Note: the PDK is modified. The flow below ran on ASAP7 with modified .lib files, in which the cells' delays, pin capacitances and power were randomly rescaled. The results are therefore not those of the original ASAP7. The other PDK files (.lef, .gds, wire RC) are unchanged.

==> src/rtl/regfile_wb_arbiter_pkg.sv <==
// Shared types and constants for the register-file write-back arbiter.
// Priority state encoding, default widths and the hardwired-zero register index.
package regfile_wb_arbiter_pkg;

  localparam int DATA_W_DEF = 16;
  localparam int ADDR_W_DEF = 4;

  // Register index 0 reads as zero, so writes to it are dropped.
  localparam int ZERO_REG = 0;

  typedef logic [0:0] pri_state_t;

  localparam pri_state_t PRI_A = 1'b0;
  localparam pri_state_t PRI_B = 1'b1;

  function automatic pri_state_t pri_other(input pri_state_t state);
    return (state == PRI_A) ? PRI_B : PRI_A;
  endfunction

endpackage

==> src/rtl/regfile_wb_arbiter_wb_rr_pick.sv <==
// Round-robin pick between the two write-back requesters.
// Purely combinational: readies and next priority from the valids and current priority.
module wb_rr_pick
  import regfile_wb_arbiter_pkg::*;
(
  input  logic       i_a_valid,
  input  logic       i_b_valid,
  input  pri_state_t i_state,
  output logic       o_a_ready,
  output logic       o_b_ready,
  output pri_state_t o_state_next
);

  always_comb begin
    o_a_ready    = 1'b0;
    o_b_ready    = 1'b0;
    o_state_next = i_state;
    if (i_a_valid && i_b_valid) begin
      // Contention: holder wins and priority passes to the loser.
      o_a_ready    = (i_state == PRI_A);
      o_b_ready    = (i_state == PRI_B);
      o_state_next = pri_other(i_state);
    end else if (i_a_valid) begin
      o_a_ready = 1'b1;
    end else if (i_b_valid) begin
      o_b_ready = 1'b1;
    end
  end

endmodule

==> src/rtl/regfile_wb_arbiter.sv <==
// Write-back arbiter for the register file's single write port (A = ALU, B = load).
// Define WB_BYPASS_EN to forward the pending write onto the two read ports.
//
// Handshake: a request transfers in the cycle x_valid && x_ready are both high;
// x_ready never rises without x_valid, and the requester holds its request until then.
module regfile_wb_arbiter
  import regfile_wb_arbiter_pkg::*;
#(
  parameter int DATA_W = DATA_W_DEF,
  parameter int ADDR_W = ADDR_W_DEF
) (
  input  logic              clk,
  input  logic              rst,
  input  logic              a_valid,
  input  logic [ADDR_W-1:0] a_reg,
  input  logic [DATA_W-1:0] a_data,
  output logic              a_ready,
  input  logic              b_valid,
  input  logic [ADDR_W-1:0] b_reg,
  input  logic [DATA_W-1:0] b_data,
  output logic              b_ready,
  output logic              WriteEnable,
  output logic [ADDR_W-1:0] WriteReg,
  output logic [DATA_W-1:0] WriteData,
  input  logic [ADDR_W-1:0] SrcReg1,
  input  logic [ADDR_W-1:0] SrcReg2,
  input  logic [DATA_W-1:0] RFData1,
  input  logic [DATA_W-1:0] RFData2,
  output logic [DATA_W-1:0] SrcData1,
  output logic [DATA_W-1:0] SrcData2,
  output pri_state_t        o_dbg_state
);

  pri_state_t        r_pri;
  pri_state_t        w_pri_next;
  logic              w_a_ready;
  logic              w_b_ready;
  logic              w_accept;
  logic [ADDR_W-1:0] w_sel_reg;
  logic [DATA_W-1:0] w_sel_data;
  logic              r_we;
  logic [ADDR_W-1:0] r_wreg;
  logic [DATA_W-1:0] r_wdata;

  wb_rr_pick u_pick (
    .i_a_valid    (a_valid),
    .i_b_valid    (b_valid),
    .i_state      (r_pri),
    .o_a_ready    (w_a_ready),
    .o_b_ready    (w_b_ready),
    .o_state_next (w_pri_next)
  );

  assign w_accept   = w_a_ready | w_b_ready;
  assign w_sel_reg  = w_a_ready ? a_reg : b_reg;
  assign w_sel_data = w_a_ready ? a_data : b_data;

  always_ff @(posedge clk or posedge rst) begin
    if (rst) begin
      r_pri   <= PRI_A;
      r_we    <= 1'b0;
      r_wreg  <= '0;
      r_wdata <= '0;
    end else begin
      r_pri <= w_pri_next;
      if (w_accept) begin
        // R0 writes still load reg/data but never raise the strobe.
        r_we    <= (w_sel_reg != ADDR_W'(ZERO_REG));
        r_wreg  <= w_sel_reg;
        r_wdata <= w_sel_data;
      end else begin
        r_we <= 1'b0;
      end
    end
  end

  assign a_ready     = w_a_ready;
  assign b_ready     = w_b_ready;
  assign WriteEnable = r_we;
  assign WriteReg    = r_wreg;
  assign WriteData   = r_wdata;
  assign o_dbg_state = r_pri;

`ifdef WB_BYPASS_EN
  assign SrcData1 = (r_we && (SrcReg1 == r_wreg)) ? r_wdata : RFData1;
  assign SrcData2 = (r_we && (SrcReg2 == r_wreg)) ? r_wdata : RFData2;
`else
  logic w_unused_src;
  assign w_unused_src = ^{SrcReg1, SrcReg2};
  assign SrcData1     = RFData1;
  assign SrcData2     = RFData2;
`endif

endmodule

==> config.mk <==
export PLATFORM = asap7
export DESIGN_NAME = regfile_wb_arbiter
export DESIGN_NICKNAME = d
export VERILOG_FILES = /design/src/rtl/regfile_wb_arbiter_pkg.sv /design/src/rtl/regfile_wb_arbiter_wb_rr_pick.sv /design/src/rtl/regfile_wb_arbiter.sv
export SDC_FILE = /design/constraint.sdc
export NUM_CORES = 1
export LEC_CHECK = 0
export BUFFER_PORTS_ARGS = -buffer_cell BUFx2_ASAP7_75t_R
export CAP_MARGIN = 20
export CORE_AREA = 1 1 8.2 8.4
export CORNER = WC
export DETAILED_ROUTE_END_ITERATION = 6
export DIE_AREA = 0 0 9.2 9.4
export PLACE_DENSITY = 0.81
export SYNTH_ARGS = -nofsm -noshare
export SYNTH_HDL_FRONTEND = slang
export SYNTH_SLANG_ARGS = --single-unit
export WC_NLDM_LIB_FILES = /design/modified/asap7sc7p5t_AO_RVT_SS_nldm_211120.lib /design/modified/asap7sc7p5t_INVBUF_RVT_SS_nldm_220122.lib /design/modified/asap7sc7p5t_OA_RVT_SS_nldm_211120.lib /design/modified/asap7sc7p5t_SIMPLE_RVT_SS_nldm_211120.lib /design/modified/asap7sc7p5t_SEQ_RVT_SS_nldm_220123.lib
==> constraint.sdc <==
# times in ps, capacitances in fF
create_clock -name clk -period 520 [get_ports clk]
set_clock_uncertainty 10 [all_clocks]
set_input_delay 104 -clock clk [delete_from_list [all_inputs] [get_ports clk]]
set_output_delay 104 -clock clk [all_outputs]
set_load 1 [all_outputs]
==> asap7_excerpts/config.mk <==
# Excerpt of asap7/config.mk
# A value set with ?= is a default, which the design's own settings replace.
export DONT_USE_CELLS          = *x1p*_ASAP7* *xp*_ASAP7*
export DONT_USE_CELLS          += SDF* ICG*
export IO_PLACER_H             ?= M4
export IO_PLACER_V             ?= M5
export MIN_ROUTING_LAYER       ?= M2
export MIN_CLK_ROUTING_LAYER   ?= M4
export MAX_ROUTING_LAYER       ?= M7
==> asap7_excerpts/tech.lef <==
# Excerpt of asap7/lef/asap7_tech_1x_201209.lef
LAYER M1
  TYPE ROUTING ;
  DIRECTION VERTICAL ;
  PITCH 0.036 ;
  WIDTH 0.018 ;
END M1
LAYER M2
  TYPE ROUTING ;
  DIRECTION HORIZONTAL ;
  WIDTH 0.018 ;
  PITCH 0.045 0.036 ;
END M2
LAYER M3
  TYPE ROUTING ;
  DIRECTION VERTICAL ;
  PITCH 0.036 ;
  WIDTH 0.018 ;
END M3
LAYER M4
  TYPE ROUTING ;
  DIRECTION HORIZONTAL ;
  PITCH 0.048 ;
  WIDTH 0.024 ;
END M4
LAYER M5
  TYPE ROUTING ;
  DIRECTION VERTICAL ;
  PITCH 0.048 ;
  WIDTH 0.024 ;
END M5
LAYER M6
  TYPE ROUTING ;
  DIRECTION HORIZONTAL ;
  PITCH 0.064 ;
  WIDTH 0.032 ;
END M6
LAYER M7
  TYPE ROUTING ;
  DIRECTION VERTICAL ;
  PITCH 0.064 ;
  WIDTH 0.032 ;
  TYPE ROUTING ;
  DIRECTION VERTICAL ;
END M7
# Excerpt of asap7/lef/asap7sc7p5t_28_R_1x_220121a.lef
SITE asap7sc7p5t
  CLASS CORE ;
  SIZE 0.054 BY 0.270 ;
END asap7sc7p5t
==> asap7_excerpts/setRC.tcl <==
# Excerpt of asap7/setRC.tcl
# kohm/um and fF/um, for estimates until the routed wires are extracted.
set_layer_rc -layer M2 -resistance 4.62311E-02 -capacitance 1.84542E-01
set_layer_rc -layer M3 -resistance 3.63251E-02 -capacitance 1.53955E-01
set_layer_rc -layer M4 -resistance 2.03083E-02 -capacitance 1.89434E-01
set_layer_rc -layer M5 -resistance 1.93005E-02 -capacitance 1.71593E-01
set_layer_rc -layer M6 -resistance 1.18619E-02 -capacitance 1.76146E-01
set_layer_rc -layer M7 -resistance 1.25311E-02 -capacitance 1.47030E-01
set_wire_rc -signal -resistance 3.23151E-02 -capacitance 1.73323E-01
set_wire_rc -clock -resistance 5.13971E-02 -capacitance 1.44549E-01
==> asap7_excerpts/modified/cells.lib <==
/* modified .lib (not the original values) */
/* An excerpt, not the whole library; the values are the modified ones that the flow read. It holds,
   for a selection of cell families, the type with the most instances after synthesis (run 1). It
   also covers part of the worst setup path after layout (run 1). Some of that path's arcs have
   their delay table, with only the index points near the path's slews and loads. Further tables are
   examples, with their first few index points only. All files have the units and conditions of the
   first. Other cells, attributes and tables are omitted. */
/* /design/modified/asap7sc7p5t_AO_RVT_SS_nldm_211120.lib (modified) */
library (asap7sc7p5t_AO_RVT_SS_nldm_211120) {
  delay_model : table_lookup;
  capacitive_load_unit (1,ff);
  leakage_power_unit : "1pW";
  time_unit : "1ps";
  voltage_unit : "1V";
  nom_voltage : 0.63;
  lu_table_template (delay_template_7x7_x1) {
    variable_1 : input_net_transition;
    variable_2 : total_output_net_capacitance;
  }
  cell (AO221x2_ASAP7_75t_R) {
    area : 0.16038;
    leakage_power () {
      value : 3051.48;
    }
    pin (Y) {
      direction : output;
      function : "(A1 * A2) + (B1 * B2) + (C)";
      timing () {
        related_pin : "A1";
        timing_sense : positive_unate;
        timing_type : combinational;
        cell_rise (delay_template_7x7_x1) {
          index_1 ("5, 10, 20");
          index_2 ("1.44, 2.88");
          values ( \
            "58.6083, 67.6938", \
            "60.5996, 69.6603", \
            "64.7649, 73.8195" \
          );
        }
      }
    }
    pin (A1) {
      direction : input;
      capacitance : 0.440853;
    }
    pin (A2) {
      direction : input;
      capacitance : 0.408617;
    }
    pin (B1) {
      direction : input;
      capacitance : 0.488401;
    }
    pin (B2) {
      direction : input;
      capacitance : 0.455094;
    }
    pin (C) {
      direction : input;
      capacitance : 0.45229;
    }
  }
}
/* /design/modified/asap7sc7p5t_INVBUF_RVT_SS_nldm_220122.lib (modified) */
library (asap7sc7p5t_INVBUF_RVT_SS_nldm_211120) {
  lu_table_template (delay_template_7x7_x1) {
    variable_1 : input_net_transition;
    variable_2 : total_output_net_capacitance;
  }
  power_lut_template (power_template_7x7_x1) {
    variable_1 : input_transition_time;
    variable_2 : total_output_net_capacitance;
  }
  cell (BUFx2_ASAP7_75t_R) {
    area : 0.0729;
    leakage_power () {
      value : 1697.31;
    }
    pin (Y) {
      direction : output;
      function : "A";
      timing () {
        related_pin : "A";
        timing_sense : positive_unate;
        timing_type : combinational;
        cell_fall (delay_template_7x7_x1) {
          index_1 ("20, 40, 80");
          index_2 ("1.44, 2.88");
          values ( \
            "38.2317, 43.6241", \
            "46.3875, 51.7888", \
            "59.2599, 65.0192" \
          );
        }
      }
      internal_power () {
        related_pin : "A";
        rise_power (power_template_7x7_x1) {
          index_1 ("5, 10, 20");
          index_2 ("1.44, 2.88");
          values ( \
            "0.112286, 0.1174", \
            "0.110734, 0.115677", \
            "0.107318, 0.111507" \
          );
        }
      }
    }
    pin (A) {
      direction : input;
      capacitance : 0.511565;
    }
  }
  cell (BUFx6f_ASAP7_75t_R) {
    area : 0.1458;
    pin (Y) {
      direction : output;
      function : "A";
      timing () {
        related_pin : "A";
        timing_sense : positive_unate;
        timing_type : combinational;
        cell_fall (delay_template_7x7_x1) {
          index_1 ("40, 80, 160");
          index_2 ("2.88, 5.76, 11.52");
          values ( \
            "41.399, 45.3516, 51.8662", \
            "53.152, 57.4018, 64.3051", \
            "68.6562, 73.3517, 80.7348" \
          );
        }
      }
    }
    pin (A) {
      direction : input;
      capacitance : 1.13043;
    }
  }
  cell (INVx1_ASAP7_75t_R) {
    area : 0.04374;
    leakage_power () {
      value : 551.583;
    }
    pin (Y) {
      direction : output;
      function : "!A";
      timing () {
        related_pin : "A";
        timing_sense : negative_unate;
        timing_type : combinational;
        cell_rise (delay_template_7x7_x1) {
          index_1 ("5, 10, 20");
          index_2 ("0.72, 1.44, 2.88");
          values ( \
            "12.8175, 18.8641, 30.8035", \
            "15.1001, 21.1884, 33.1415", \
            "19.6209, 25.8372, 37.8171" \
          );
        }
      }
    }
    pin (A) {
      direction : input;
      capacitance : 0.64243;
    }
  }
}
/* /design/modified/asap7sc7p5t_OA_RVT_SS_nldm_211120.lib (modified) */
library (asap7sc7p5t_OA_RVT_SS_nldm_211120) {
  lu_table_template (delay_template_7x7_x1) {
    variable_1 : input_net_transition;
    variable_2 : total_output_net_capacitance;
  }
  cell (OA211x2_ASAP7_75t_R) {
    area : 0.11664;
    leakage_power () {
      value : 2177.38;
    }
    pin (Y) {
      direction : output;
      function : "(A1 * B * C) + (A2 * B * C)";
    }
    pin (A1) {
      direction : input;
      capacitance : 0.470619;
    }
    pin (A2) {
      direction : input;
      capacitance : 0.500659;
    }
    pin (B) {
      direction : input;
      capacitance : 0.37954;
    }
    pin (C) {
      direction : input;
      capacitance : 0.390162;
    }
  }
  cell (OA21x2_ASAP7_75t_R) {
    area : 0.10206;
    pin (Y) {
      direction : output;
      function : "(A1 * B) + (A2 * B)";
      timing () {
        related_pin : "A1";
        timing_sense : positive_unate;
        timing_type : combinational;
        cell_fall (delay_template_7x7_x1) {
          index_1 ("10, 20, 40, 80");
          index_2 ("2.88, 5.76, 11.52");
          values ( \
            "55.3207, 66.5245, 86.052", \
            "58.3017, 69.498, 89.0355", \
            "64.3793, 75.585, 95.0408", \
            "74.7057, 86.1484, 105.87" \
          );
        }
      }
    }
    pin (A1) {
      direction : input;
      capacitance : 0.533525;
    }
    pin (A2) {
      direction : input;
      capacitance : 0.564641;
    }
    pin (B) {
      direction : input;
      capacitance : 0.552872;
    }
  }
}
/* /design/modified/asap7sc7p5t_SIMPLE_RVT_SS_nldm_211120.lib (modified) */
library (asap7sc7p5t_SIMPLE_RVT_SS_nldm_211120) {
  lu_table_template (delay_template_7x7_x1) {
    variable_1 : input_net_transition;
    variable_2 : total_output_net_capacitance;
  }
  power_lut_template (power_template_7x7_x1) {
    variable_1 : input_transition_time;
    variable_2 : total_output_net_capacitance;
  }
  cell (AND2x2_ASAP7_75t_R) {
    area : 0.08748;
    leakage_power () {
      value : 3432.86;
    }
    pin (Y) {
      direction : output;
      function : "(A * B)";
      timing () {
        related_pin : "A";
        timing_sense : positive_unate;
        timing_type : combinational;
        cell_rise (delay_template_7x7_x1) {
          index_1 ("5, 10");
          index_2 ("1.44, 2.88, 5.76");
          values ( \
            "28.0483, 33.6723, 43.5778", \
            "29.4617, 35.0829, 44.9954" \
          );
        }
      }
      internal_power () {
        related_pin : "B";
        rise_power (power_template_7x7_x1) {
          index_1 ("5, 10");
          index_2 ("1.44, 2.88, 5.76");
          values ( \
            "0.0958051, 0.0999796, 0.103687", \
            "0.0946335, 0.0985313, 0.10234" \
          );
        }
      }
    }
    pin (A) {
      direction : input;
      capacitance : 0.420646;
    }
    pin (B) {
      direction : input;
      capacitance : 0.460965;
    }
  }
  cell (NOR2x1_ASAP7_75t_R) {
    area : 0.08748;
    leakage_power () {
      value : 960.296;
    }
    pin (Y) {
      direction : output;
      function : "(!A * !B)";
      timing () {
        related_pin : "A";
        timing_sense : negative_unate;
        timing_type : combinational;
        cell_rise (delay_template_7x7_x1) {
          index_1 ("5, 10");
          index_2 ("0.72, 1.44, 2.88");
          values ( \
            "14.363, 19.1526, 28.6273", \
            "16.0441, 20.8692, 30.3828" \
          );
        }
      }
    }
    pin (A) {
      direction : input;
      capacitance : 1.05303;
    }
    pin (B) {
      direction : input;
      capacitance : 1.07033;
    }
  }
  cell (OR4x1_ASAP7_75t_R) {
    area : 0.10206;
    leakage_power () {
      value : 1136.25;
    }
    pin (Y) {
      direction : output;
      function : "(A) + (B) + (C) + (D)";
      timing () {
        related_pin : "A";
        timing_sense : positive_unate;
        timing_type : combinational;
        cell_rise (delay_template_7x7_x1) {
          index_1 ("5, 10, 20");
          index_2 ("0.72, 1.44, 2.88");
          values ( \
            "24.7465, 31.0108, 43.0118", \
            "27.1521, 33.4176, 45.484", \
            "31.691, 37.9695, 49.8964" \
          );
        }
      }
    }
    pin (A) {
      direction : input;
      capacitance : 0.587227;
    }
    pin (B) {
      direction : input;
      capacitance : 0.540473;
    }
    pin (C) {
      direction : input;
      capacitance : 0.536204;
    }
    pin (D) {
      direction : input;
      capacitance : 0.556443;
    }
  }
  cell (TIEHIx1_ASAP7_75t_R) {
    area : 0.04374;
    leakage_power () {
      value : 0.993098;
    }
    pin (H) {
      direction : output;
      function : "1";
    }
  }
  cell (XNOR2x2_ASAP7_75t_R) {
    area : 0.16038;
    leakage_power () {
      value : 2787.97;
    }
    pin (Y) {
      direction : output;
      function : "(A * B) + (!A * !B)";
      timing () {
        related_pin : "A";
        timing_sense : positive_unate;
        timing_type : combinational;
        when : "B";
        cell_rise (delay_template_7x7_x1) {
          index_1 ("5, 10");
          index_2 ("1.44, 2.88");
          values ( \
            "47.3721, 56.1146", \
            "49.3381, 58.0837" \
          );
        }
      }
    }
    pin (A) {
      direction : input;
      capacitance : 1.12774;
    }
    pin (B) {
      direction : input;
      capacitance : 1.07349;
    }
  }
}
/* /design/modified/asap7sc7p5t_SEQ_RVT_SS_nldm_220123.lib (modified) */
library (asap7sc7p5t_SEQ_RVT_SS_nldm_220123) {
  lu_table_template (delay_template_7x7) {
    variable_1 : input_net_transition;
    variable_2 : total_output_net_capacitance;
  }
  power_lut_template (passive_power_template_7x1) {
    variable_1 : input_transition_time;
  }
  cell (DFFASRHQNx1_ASAP7_75t_R) {
    area : 0.37908;
    leakage_power () {
      value : 4725.18;
    }
    pin (QN) {
      direction : output;
      function : "IQN";
      timing () {
        related_pin : "CLK";
        timing_sense : non_unate;
        timing_type : rising_edge;
        cell_fall (delay_template_7x7) {
          index_1 ("40, 80, 160");
          index_2 ("0.72, 1.44");
          values ( \
            "109.485, 120.518", \
            "122.484, 133.559", \
            "140.986, 152.044" \
          );
        }
      }
    }
    pin (CLK) {
      direction : input;
      capacitance : 0.4904;
      internal_power () {
        when : "(!D * !RESETN * !SETN * !QN)";
        rise_power (passive_power_template_7x1) {
          index_1 ("5, 10");
          values ( \
            "0.273826, 0.271798" \
          );
        }
      }
    }
    pin (D) {
      direction : input;
      capacitance : 0.596426;
    }
    pin (RESETN) {
      direction : input;
      capacitance : 0.795548;
    }
    pin (SETN) {
      direction : input;
      capacitance : 1.15984;
    }
    ff (IQN,IQNN) {
      clear : "!SETN";
      clocked_on : "CLK";
      next_state : "!D";
      preset : "!RESETN";
    }
  }
}
Results with the modified .lib:
Word-level counts from Yosys, hierarchy flattened
Index checks and enable logic that the tools add are counted.
- bits of input ports: 84
- output and inout bits: 56
- register bits after elaboration: 22
- logic and storage cells: 17
- multiplexer cells: 9
- reductions and logical operators: 2
- bitwise logic cells: 2
- operator list (operator ; count):
    16-bit two-way mux ; 1
    1-bit two-way mux ; 7
    4-bit two-way mux ; 1
    4-bit nonzero test ; 1
    1-bit logical AND ; 1
    1-bit inverter ; 1
    1-bit bitwise OR ; 1

Depth between registers and ports, before layout
Gate-level depths: netlist (run 1).
- word-level depth: 5
- mapped depth: 5

Hierarchy
A second synthesis (run 1) with hierarchy kept.
- cell total of the unflattened synthesis: 177
- area, all modules: 22.716 um^2
- by module, submodules not included (module ; area an instance (um^2) ; times used ; sequential area each (um^2) ; cells each):
    regfile_wb_arbiter ; 22.132 ; 1 ; 8.340 ; 172
    wb_rr_pick ; 0.583 ; 1 ; 0.000 ; 5

Worst setup path before layout (run 1)
No wires, ideal clock.
- path kind: register -> output
- start: reg r_pri (netlist: o_dbg_state)
- end: out b_ready
- data arrival time: 279.1 ps
- cell stages (with the launch flop): 5
- path slack: 126.9 ps
- cells stage by stage: DFFASRHQNx1 BUFx12f INVx8 OA21x2 BUFx6f
- word-level cells in the longest chain between the ends: 1
- RTL lines (item ; line ; text):
    start, declared ; regfile_wb_arbiter.sv:34 ; pri_state_t r_pri;
    start signal, assigned ; regfile_wb_arbiter.sv:65 ; r_pri <= w_pri_next;
    1-bit two-way mux ; regfile_wb_arbiter_wb_rr_pick.sv:18 ; if (i_a_valid && i_b_valid) begin
    end, declared ; regfile_wb_arbiter.sv:21 ; output logic b_ready,
No other way between the ends.

Final worst setup path (run 1)
- start: reg r_pri (netlist: o_dbg_state)
- end: out a_ready
- word-level cells in the longest chain between the ends: 2
- RTL lines (item ; line ; text):
    1-bit inverter ; regfile_wb_arbiter_wb_rr_pick.sv:20 ; o_a_ready = (i_state == PRI_A);
    1-bit two-way mux ; regfile_wb_arbiter_wb_rr_pick.sv:18 ;
    end, declared ; regfile_wb_arbiter.sv:17 ; output logic a_ready,
No other way between the ends.

Use of the excerpt's cells after synthesis (run 1)
- cells by type (library cell ; count ; total area (um^2)):
    BUFx2 ; 34 ; 2.479
    INVx1 ; 30 ; 1.312
    DFFASRHQNx1 ; 22 ; 8.340
    AND2x2 ; 17 ; 1.487
    AO221x2 ; 9 ; 1.443
    OA211x2 ; 9 ; 1.050
    BUFx6f ; 4 ; 0.583
    OA21x2 ; 2 ; 0.204
    OR4x1 ; 2 ; 0.204
    XNOR2x2 ; 1 ; 0.160
    NOR2x1 ; 1 ; 0.087
    TIEHIx1 ; 1 ; 0.044
    types not in the excerpt (8) ; 17 ; 2.610
    total ; 149 ; 20.004

Cell delays on the worst setup path of the routed design (run 1)
Loads are pin plus wire capacitance. Wire resistance can move a delay away from a plain table lookup.
- path kind: register -> output
- clock arrival at the launching flip-flop: 84.2 ps
- arcs (library cell ; pins ; edge in and out ; input wire delay (ps) ; slew at the input (ps) ; load (fF) ; arc delay (ps)):
    DFFASRHQNx1 ; CLK to QN ; rise to fall ; 0.0 ; 71.5 ; 1.17 ; 126.5
    BUFx6f ; A to Y ; fall to fall ; 0.1 ; 47.9 ; 6.13 ; 48.0
    OA21x2 ; A1 to Y ; fall to fall ; 0.3 ; 21.8 ; 4.47 ; 64.7
    BUFx2 ; A to Y ; fall to fall ; 0.8 ; 44.1 ; 1.14 ; 46.6
- data arrival time: 371.3 ps
- data required time: 406.0 ps
- path slack: 34.7 ps

Results with the modified .lib:
==> results of run 1 <==
Yosys cell counts (all sizes together):
library cell and instances:
AND2 17, AO211 1, AO221 16, AOI211 4, BUF 39, DFFASRHQN 22, INV 33, NOR2 1
OA21 2, OA211 9, OR2 1, OR4 2, TIEHI 1, XNOR2 1
flip-flops by register name, summed over array words and instances, names as in the netlist:
| register | flops |
|---|---|
| WriteEnable | 1 |
| o_dbg_state | 1 |
| WriteReg | 4 |
| WriteData | 16 |
final cells by class:
class	count	area, um2
Tap cell	54	1.57
Timing Repair Buffer	75	5.54
Multi-Input combinational cell	54	6.68
Sequential cell	22	8.34
Fill cell	303	27.0
Inverter	33	1.63
Clock buffer	3	0.219
Tie cell	22	0.962
power groups by stage:
| stage | logic, mW | clock network, mW | registers (mW) |
|---|---|---|---|
| final | 0.0514 | 0.0159 | 0.0621 |
| after global routing | 0.0546 | 0.0174 | 0.0626 |
| after CTS | 0.0514 | 0.0166 | 0.0622 |
| after detailed placement | 0.0457 | 0 | 0.0661 |
| after global placement | 0.0452 | 0 | 0.0659 |
| after floorplan | 0.0393 | 0 | 0.0636 |
final timing paths:
check | startpoint | to | slack (ps) | cells after the start
setup / recovery | o_dbg_state | a_ready | 35 | 3
setup reg to reg | o_dbg_state | WriteData[2] | 70 | 5
min in group asynchronous | rst | o_dbg_state | 46 | 2
hold reg to reg | WriteReg[1] | WriteReg[1] | 103 | 1
hold / removal | a_data[3] | WriteData[3] | 46 | 2
max in group asynchronous | rst | WriteData[11] | 398 | 2
layout by cell type, fill, tap and decap left out:
cell type / count
OA21x2: 2
AO221x2: 9
AND2x2: 17
INVx2: 1
XNOR2x2: 1
BUFx6f: 1
AOI211x1: 4
INVx8: 1
AO221x1: 7
OR2x2: 1
INVx1: 29
INVx3: 1
AO211x2: 1
OA211x2: 9
OR4x1: 2
INVx4: 1
NOR2x1: 1
BUFx2: 77
DFFASRHQNx1: 22
TIEHIx1: 22
kinds of logic after synthesis:
family | Yosys count
other cells | 1
buf+inv | 72
flops | 22
compound gates | 32
simple gates | 21
xor+xnor | 1
worst reg2reg max path, delay by kind of cell, from the launching register on:
family	cells	stage delay (ps)
flip-flops	1	120
AO/OA/AOI/OAI	2	126
buffers and inverters	3	158
metal layers:
metal	vias up	GRT usage [%]	part of all wire (%)	wire length [um]
M4	89	3.17	11	50
M5	18	4.33	12	52
M7	-	0	0	0
M3	100	11.0	42	183
M1	554	-	-	-
M6	0	0.752	0.68	3
M2	763	11.9	34	150
timing repair:
item / in CTS / in global routing
hold buffers: 0 / 0
endpoints found under the setup margin: 2 / 1
setup buffers: 3 / 2
through the flow:
step	cell area [um2]	utilization, %	hold WS (ps)	total power [mW]	setup slack (ps)
global placement	24.3	46.7	109	0.111	56.7
CTS	24.8	47.7	42.2	0.130	10.5
global route	24.9	48.0	37.9	0.135	22.0
floorplan	20.9	-	102	0.103	127
finish	24.9	48.0	46.4	0.129	34.7
detailed placement	24.3	46.7	106	0.112	54.3
==> flow_metrics.tcl, run 1 <==
set metrics [dict create \
    synth_compound_area_share_pct 23.3 \
    ant_nets 0 \
    ys_ff_latch 22 \
    p_leak_nw 248 \
    maxCapViolations 0 \
    crit_buf_inv 2 \
    cts_tree "built" \
    finalWirelength_um 439 \
    netlist_area_um2 20.0 \
    ctsResizeCount 0 \
    grt_pass1_wl_um 680 \
    clockPowerShare_pct 12.3 \
    rsz0062_at_grt "no" \
    crit_required_ps 406 \
    yosys.area_share.xor_xnor_pct 0.802 \
    powerDensity_nw_per_um2 5190 \
    crit_path_max_fanout 7 \
    tightest_slew_ps 209 \
    first_pass_iters 3 \
    status "completed" \
    swShare_pct 31.5 \
    grt_max_degree 23 \
    p_int_mw 0.0884 \
    drc 0 \
    grtUsageTotal_pct 6.21 \
    place.gp.congestion 0.501 \
    cp-start-kind "flop" \
    rows 27 \
    arrival_ps 371 \
    combPwrFrac_pct 39.7 \
    syn_area_per_cell_um2 0.134 \
    drt_iter0_drc 48 \
    stdcell_count 263 \
    crit_slowest_cell "DFFASRHQNx1" \
    die_area_um2 86.5 \
    initial_core_util_pct 38.5 \
    nets 295 \
    yosys.area_share.simple_pct 9.33 \
    grt_pass1_vias 1531 \
    drive_gt1_share_pct 58.4 \
    fp.dieW_um 9.20 \
    hold_viol 0 \
    cts_buffers 3 \
    yosys_warnings 1 \
    crit_type "reg -> out" \
    htreeDepth 1 \
    tns_ps 0 \
    grt_overflow 0 \
    wire_per_inst_um 1.67 \
    cp_top_family "flip-flops" \
    synth_seq_area_share_pct 41.7 \
    dp_hpwl_um 343 \
    io_pins 140 \
    synth_comb_area_leader "buffers and inverters" \
    synth_top_area_share_pct 41.7 \
    p_switching_mw 0.0407 \
    cts_root_buf "BUFx2" \
    dp_cells 255 \
    ys_types 20 \
    ir_worst_vdd_v 0.00107 \
    route.vias.total 1524 \
    die_h_um 9.40 \
    clkTransAtPathRegs_ps 72 \
    fmax_ghz 2.06 \
    core_area_um2 52.0 \
    relSlewSlack_pct 34.7 \
    clk_latency_ps 84 \
    n_antenna_cell 0 \
    cts_sinks 22 \
    synth.area.top_cells "DFFASRHQNx1, BUFx2, AND2x2" \
    syn_inst 149 \
    slowest_delay_ps 127 \
    viasPerCell 5.79 \
    portBuffers 67 \
    synth_fa_ha_area_share_pct 0 \
    cts_max_path_buffers 2 \
    hp-class "in -> reg" \
    endpoint_kind "output port" \
    synthToLayoutAreaGrowth_pct 24.7 \
    post-route-min-period_ps 485 \
    setup_viol 0 \
    synth_top_cell_by_area "DFFASRHQNx1" \
    seqPwrFrac_pct 48.0 \
    slew_viol_final 0 \
    min_period_over_period_pct 93.3 \
    cp_cell_sequence "BUFx6f, OA21x2, BUFx2" \
]
(Power assumes the default switching activity.)
==> inputs of run 2 (changes only) <==
--- a/config.mk
+++ b/config.mk
@@ -5,13 +5,12 @@
 export SDC_FILE = /design/constraint.sdc
 export NUM_CORES = 1
 export LEC_CHECK = 0
-export BUFFER_PORTS_ARGS = -buffer_cell BUFx2_ASAP7_75t_R
 export CAP_MARGIN = 20
-export CORE_AREA = 1 1 8.2 8.4
+export CORE_AREA = 1 1 7.8 8
 export CORNER = WC
 export DETAILED_ROUTE_END_ITERATION = 6
-export DIE_AREA = 0 0 9.2 9.4
-export PLACE_DENSITY = 0.81
+export DIE_AREA = 0 0 8.8 9
+export DONT_BUFFER_PORTS = 1
 export SYNTH_ARGS = -nofsm -noshare
 export SYNTH_HDL_FRONTEND = slang
 export SYNTH_SLANG_ARGS = --single-unit
==> constraint.sdc (replaced) <==
# times in ps, capacitances in fF
create_clock -name clk -period 500 [get_ports clk]
set_clock_uncertainty 10 [all_clocks]
set_input_delay 100 -clock clk [delete_from_list [all_inputs] [get_ports clk]]
set_output_delay 100 -clock clk [all_outputs]
set_load 1 [all_outputs]
Results with the modified .lib:
==> run 2 against run 1 <==
Effect of this change:
- global-route usage up 0.64 points
- combinational power down 25%
- total power down 5.4%
- cell count down 29%
- sequential share of layout area up 9.1 points
- critical path type unchanged
- flip-flop and latch count unchanged
- highest routed layer unchanged
- count of clock-buffer cells in the layout up 1
- critical endpoint is now b_ready
- design area down 21%
- clock power up 21%
==> flow_metrics.tcl, run 2 (synthesized netlist as in run 1, its figures left out) <==
set metrics [dict create \
    final_util_pct 43.1 \
    drive_gt1_share_pct 36.5 \
    grt_overflow 0 \
    synthToLayoutAreaGrowth_pct -1.90 \
    wl_m3_um 157 \
    grtUsageTotal_pct 6.84 \
    dp_hpwl_um 361 \
    cp-start-kind "flop" \
    p_switching_mw 0.0382 \
    largest_reg_flops 16 \
    crit_path_max_fanout 17 \
    viasPerCell 6.78 \
    wire_per_inst_um 2.45 \
    tightest_slew_ps 239 \
    seqPwrFrac_pct 52.8 \
    grt_pass1_wl_um 668 \
    fp.dieW_um 8.80 \
    cts_hold_buffers 0 \
    tns_ps 0 \
    core_area_um2 45.6 \
    clk_latency_ps 85 \
    arrival_ps 374 \
    die_h_um 9 \
    routed-wl-m4_um 83 \
    first_pass_iters 2 \
    final_cell_mix "INVx1, DFFASRHQNx1, TIEHIx1" \
    cts_buffers 3 \
    swShare_pct 31.2 \
    crit_required_ps 390 \
    ir_worst_vdd_v 0.000948 \
    place.gp.congestion 0.541 \
    hold_viol 0 \
    cts_max_path_buffers 2 \
    status "completed" \
    cts_tree "built" \
    combPwrFrac_pct 31.5 \
    post-route-min-period_ps 484 \
    crit_type "reg -> out" \
    cts_sinks 22 \
    slew_viol_final 0 \
    p_int_mw 0.0840 \
    relSlewSlack_pct 25.3 \
    layout_commonest_cell "INVx1" \
    endpoint_kind "output port" \
    grt_max_degree 23 \
    die_area_um2 79.2 \
    portBuffers 0 \
    io_pins 140 \
    ant_nets 0 \
    p_leak_nw 186 \
    drc 0 \
    maxCapViolations 0 \
    dp_cells 182 \
    setup_viol 0 \
    initial_core_util_pct 43.9 \
    powerDensity_nw_per_um2 6240 \
    hp-class "in -> async" \
    wl_m2_um 139 \
    clkTransAtPathRegs_ps 72 \
    stdcell_count 187 \
    clockPowerShare_pct 15.8 \
    route.vias.total 1268 \
    nets 222 \
    grt_pass1_vias 1170 \
    min_period_over_period_pct 96.8 \
    rsz0062_at_grt "no" \
    htreeDepth 1 \
    cts_root_buf "BUFx2" \
    rows 25 \
    drt_iter0_drc 38 \
    fmax_ghz 2.07 \
    finalWirelength_um 459 \
    n_antenna_cell 0 \
]
[run 2: final timing paths]
kind | start | endpoint | slack, ps | depth (start not counted)
max in group asynchronous | rst | WriteReg[3] | 417 | 1
setup reg to reg | o_dbg_state | WriteData[8] | 76 | 4
hold reg to reg | WriteReg[3] | WriteReg[3] | 106 | 1
setup / recovery | o_dbg_state | b_ready | 16 | 3
hold / removal | rst | WriteData[3] | 6 | 1
min in group clk | a_data[0] | WriteData[0] | 9 | 1
[run 2: power groups by stage]
stage / Clock (mW) / Sequential [mW] / Combinational, mW
6_report: 0.0193 / 0.0646 / 0.0385
3_3_place_gp: 0 / 0.0687 / 0.0338
3_5_place_dp: 0 / 0.0687 / 0.0342
2_1_floorplan: 0 / 0.0661 / 0.0409
5_1_grt: 0.0206 / 0.0650 / 0.0408
4_1_cts: 0.0201 / 0.0646 / 0.0389
[run 2: what timing repair did]
| action | CTS | global route |
|---|---|---|
| gates resized for setup | 0 | 0 |
| setup endpoints to repair | 2 | 0 |
| setup buffers | 1 | 0 |
[run 2: critical path, stage by stage, from the launching register on]
cell and delay (ps):
DFFASRHQNx1 126, BUFx6f 50, INVx8 20, OA21x2 90
[run 2: routing by layer]
metal  global-route usage (%)  vias up  part of all wire, %
M7                          0        -                    0
M6                       1.00        0                 0.87
M5                       6.02       12                   16
M4                       5.73       89                   18
M3                       10.5      124                   34
M2                       11.9      634                   30
M1                          -      409                    -
[run 2: cell type report]
type / count / area, um2
timing repair buffer: 2 / 0.219
clock buffer: 4 / 0.335
sequential: 22 / 8.34
tie: 22 / 0.962
fill: 238 / 25.9
tap: 50 / 1.46
inverter: 33 / 1.63
multi-input combinational: 54 / 6.68
[run 2: through the flow]
stage,hold slack [ps],worst slack [ps],total power [mW],area [um2]
2_1_floorplan,102,107,0.107,20.9
3_3_place_gp,108,53.4,0.103,19.1
3_5_place_dp,108,53.0,0.103,19.1
4_1_cts,3.08,12.1,0.124,19.6
5_1_grt,2.01,0.556,0.126,19.6
6_report,6.39,15.8,0.122,19.6
==> inputs of run 3 (changes only) <==
--- a/config.mk
+++ b/config.mk
@@ -5,6 +5,7 @@
 export SDC_FILE = /design/constraint.sdc
 export NUM_CORES = 1
 export LEC_CHECK = 0
+export ABC_AREA = 1
 export CAP_MARGIN = 20
 export CORE_AREA = 1 1 7.8 8
 export CORNER = WC
Results with the modified .lib:
==> run 3 against run 2 <==
Effect of this change:
- sequential power is 17% lower
- clock power barely moved
- core utilization rose by 7.4 points
- setup slack lost 4.0 ps
- synthesized cell count grew 10%
- total power shrank 15%
- die area is the same
- flip-flop and latch count unchanged
- maximum frequency shrank 0.82%
- cell count rose by 28%
- design area rose by 17%
==> flow_metrics.tcl, run 3 <==
set metrics [dict create \
    routed-wl-m4_um 60 \
    p_leak_nw 188 \
    route.vias.total 1419 \
    largest_reg_flops 16 \
    tns_ps 0 \
    rsz0062_at_grt "no" \
    die_h_um 9 \
    tightest_slew_ps 211 \
    ys_async_sr_fraction_pct 100 \
    drt_iter0_drc 36 \
    hold_viol 0 \
    swShare_pct 33.0 \
    synth_common_cells "INVx1, BUFx2, DFFASRHQNx1" \
    fin_hold_ws_ps 4.33 \
    p_int_mw 0.0693 \
    die_area_um2 79.2 \
    synthToLayoutAreaGrowth_pct 14.0 \
    synth_seq_area_share_pct 41.4 \
    reg2reg_to "WriteData[15]" \
    n_antenna_cell 0 \
    clockPowerShare_pct 18.6 \
    grt_pass1_wl_um 656 \
    clkTransAtPathRegs_ps 71 \
    portBuffers 0 \
    place_ws_ps 60.5 \
    cp-start-kind "flop" \
    combPwrFrac_pct 29.5 \
    ys_types 13 \
    io_pins 140 \
    wl_m3_um 176 \
    crit_path_max_fanout 18 \
    cts_root_buf "BUFx2" \
    ys_ff_latch 22 \
    netlist_area_um2 20.2 \
    reg2reg_slack_ps 39 \
    place.gp.congestion 0.530 \
    ff2ff_path_depth 5 \
    viasPerCell 5.91 \
    synth.area.top_cells "DFFASRHQNx1, BUFx2, AOI22x1" \
    endpoint_kind "output port" \
    grt_pass1_vias 1503 \
    htreeDepth 1 \
    finalWirelength_um 416 \
    post-route-min-period_ps 488 \
    ir_worst_vdd_v 0.000980 \
    layout_commonest_cell "BUFx2" \
    hp-class "in -> async" \
    clk_latency_ps 85 \
    r2r_start "o_dbg_state" \
    synth_top_cell_by_area "DFFASRHQNx1" \
    drc 0 \
    grt_max_degree 23 \
    cts_max_path_buffers 2 \
    ys.flop_type "DFFASRHQNx1" \
    initial_core_util_pct 44.2 \
    yosys_warnings 1 \
    fin_ws_ps 11.8 \
    syn_area_per_cell_um2 0.123 \
    seqPwrFrac_pct 51.8 \
    dp_hpwl_um 313 \
    final_cell_mix "BUFx2, INVx1, DFFASRHQNx1, TIEHIx1, OAI21x1" \
    status "completed" \
    min_period_over_period_pct 97.6 \
    maxCapViolations 0 \
    fp.dieW_um 8.80 \
    first_pass_iters 2 \
    fmax_ghz 2.05 \
    core_area_um2 45.6 \
    final_util_pct 50.4 \
    crit_required_ps 390 \
    synth_top_area_share_pct 41.4 \
    rows 25 \
    cts_buffers 3 \
    cts_tree "built" \
    wire_per_inst_um 1.73 \
    ant_nets 0 \
    dp_cells 202 \
    crit_type "reg -> out" \
    relSlewSlack_pct 34.0 \
    drive_gt1_share_pct 26.3 \
    cts_sinks 22 \
    nets 275 \
    slew_viol_final 0 \
    wl_m2_um 116 \
    stdcell_count 240 \
    syn_inst 164 \
    p_switching_mw 0.0342 \
    synth_most_common_cell "INVx1" \
    powerDensity_nw_per_um2 4510 \
    grt_overflow 0 \
    setup_viol 0 \
    arrival_ps 378 \
    grtUsageTotal_pct 6.57 \
]
## run 3: power groups by stage
stage | registers, mW | clock network (mW) | logic [mW]
after floorplan | 0.0551 | 0 | 0.0262
after global placement | 0.0552 | 0 | 0.0245
after detailed placement | 0.0553 | 0 | 0.0249
after CTS | 0.0538 | 0.0202 | 0.0304
after global routing | 0.0541 | 0.0209 | 0.0326
final | 0.0538 | 0.0193 | 0.0306
## run 3: kinds of logic after synthesis
family / share of synthesized area, %
AOI/OAI and AO/OA: 26.3
DFF: 41.4
buffers and inverters: 23.9
and+or+nand+nor: 8.25
other: 0.217
## run 3: timing repair
action	in CTS	in global routing
endpoints found under the setup margin	1	1
hold buffers	33	0
hold endpoints to repair	17	0
gates resized for setup	1	2
setup buffers	1	0
pin swaps	0	1
## run 3: cell type report
cell class                      count  area, um2
Fill cell                         273       22.6
Sequential cell                    22       8.34
Multi-Input combinational cell     61       6.95
Timing Repair Buffer               39       3.03
Inverter                           42       1.90
Tap cell                           50       1.46
Tie cell                           22      0.962
Clock buffer                        4      0.335
## run 3: worst max-delay path, cell delays in order (launching register included)
cell,delay (ps)
DFFASRHQNx1,150
INVx4,36
OA21x2,58
BUFx12f,44
## run 3: worst max-delay path by stage
stage | start | to | slack (ps) | cells after the start
6_report | o_dbg_state | b_ready | 12 | 3
5_1_grt | o_dbg_state | b_ready | 0.1 | 3
4_1_cts | o_dbg_state | b_ready | 5 | 3
3_5_place_dp | o_dbg_state | o_dbg_state | 61 | 6
3_3_place_gp | o_dbg_state | WriteEnable | 68 | 6
2_1_floorplan | o_dbg_state | WriteEnable | 80 | 6
## run 3: metal layers
| layer | up-vias | track usage, % | share of wire [%] |
|---|---|---|---|
| M4 | 88 | 3.80 | 14 |
| M2 | 708 | 11.0 | 28 |
| M7 | - | 0 | 0 |
| M3 | 115 | 12.4 | 42 |
| M1 | 498 | - | - |
| M5 | 10 | 5.12 | 14 |
| M6 | 0 | 0.667 | 0.72 |
## run 3: through the flow
stage          total power [mW]  area, um2
2_1_floorplan            0.0812       21.1
3_3_place_gp             0.0797       20.0
3_5_place_dp             0.0802       20.0
4_1_cts                   0.104       22.9
5_1_grt                   0.108       23.0
6_report                  0.104       23.0
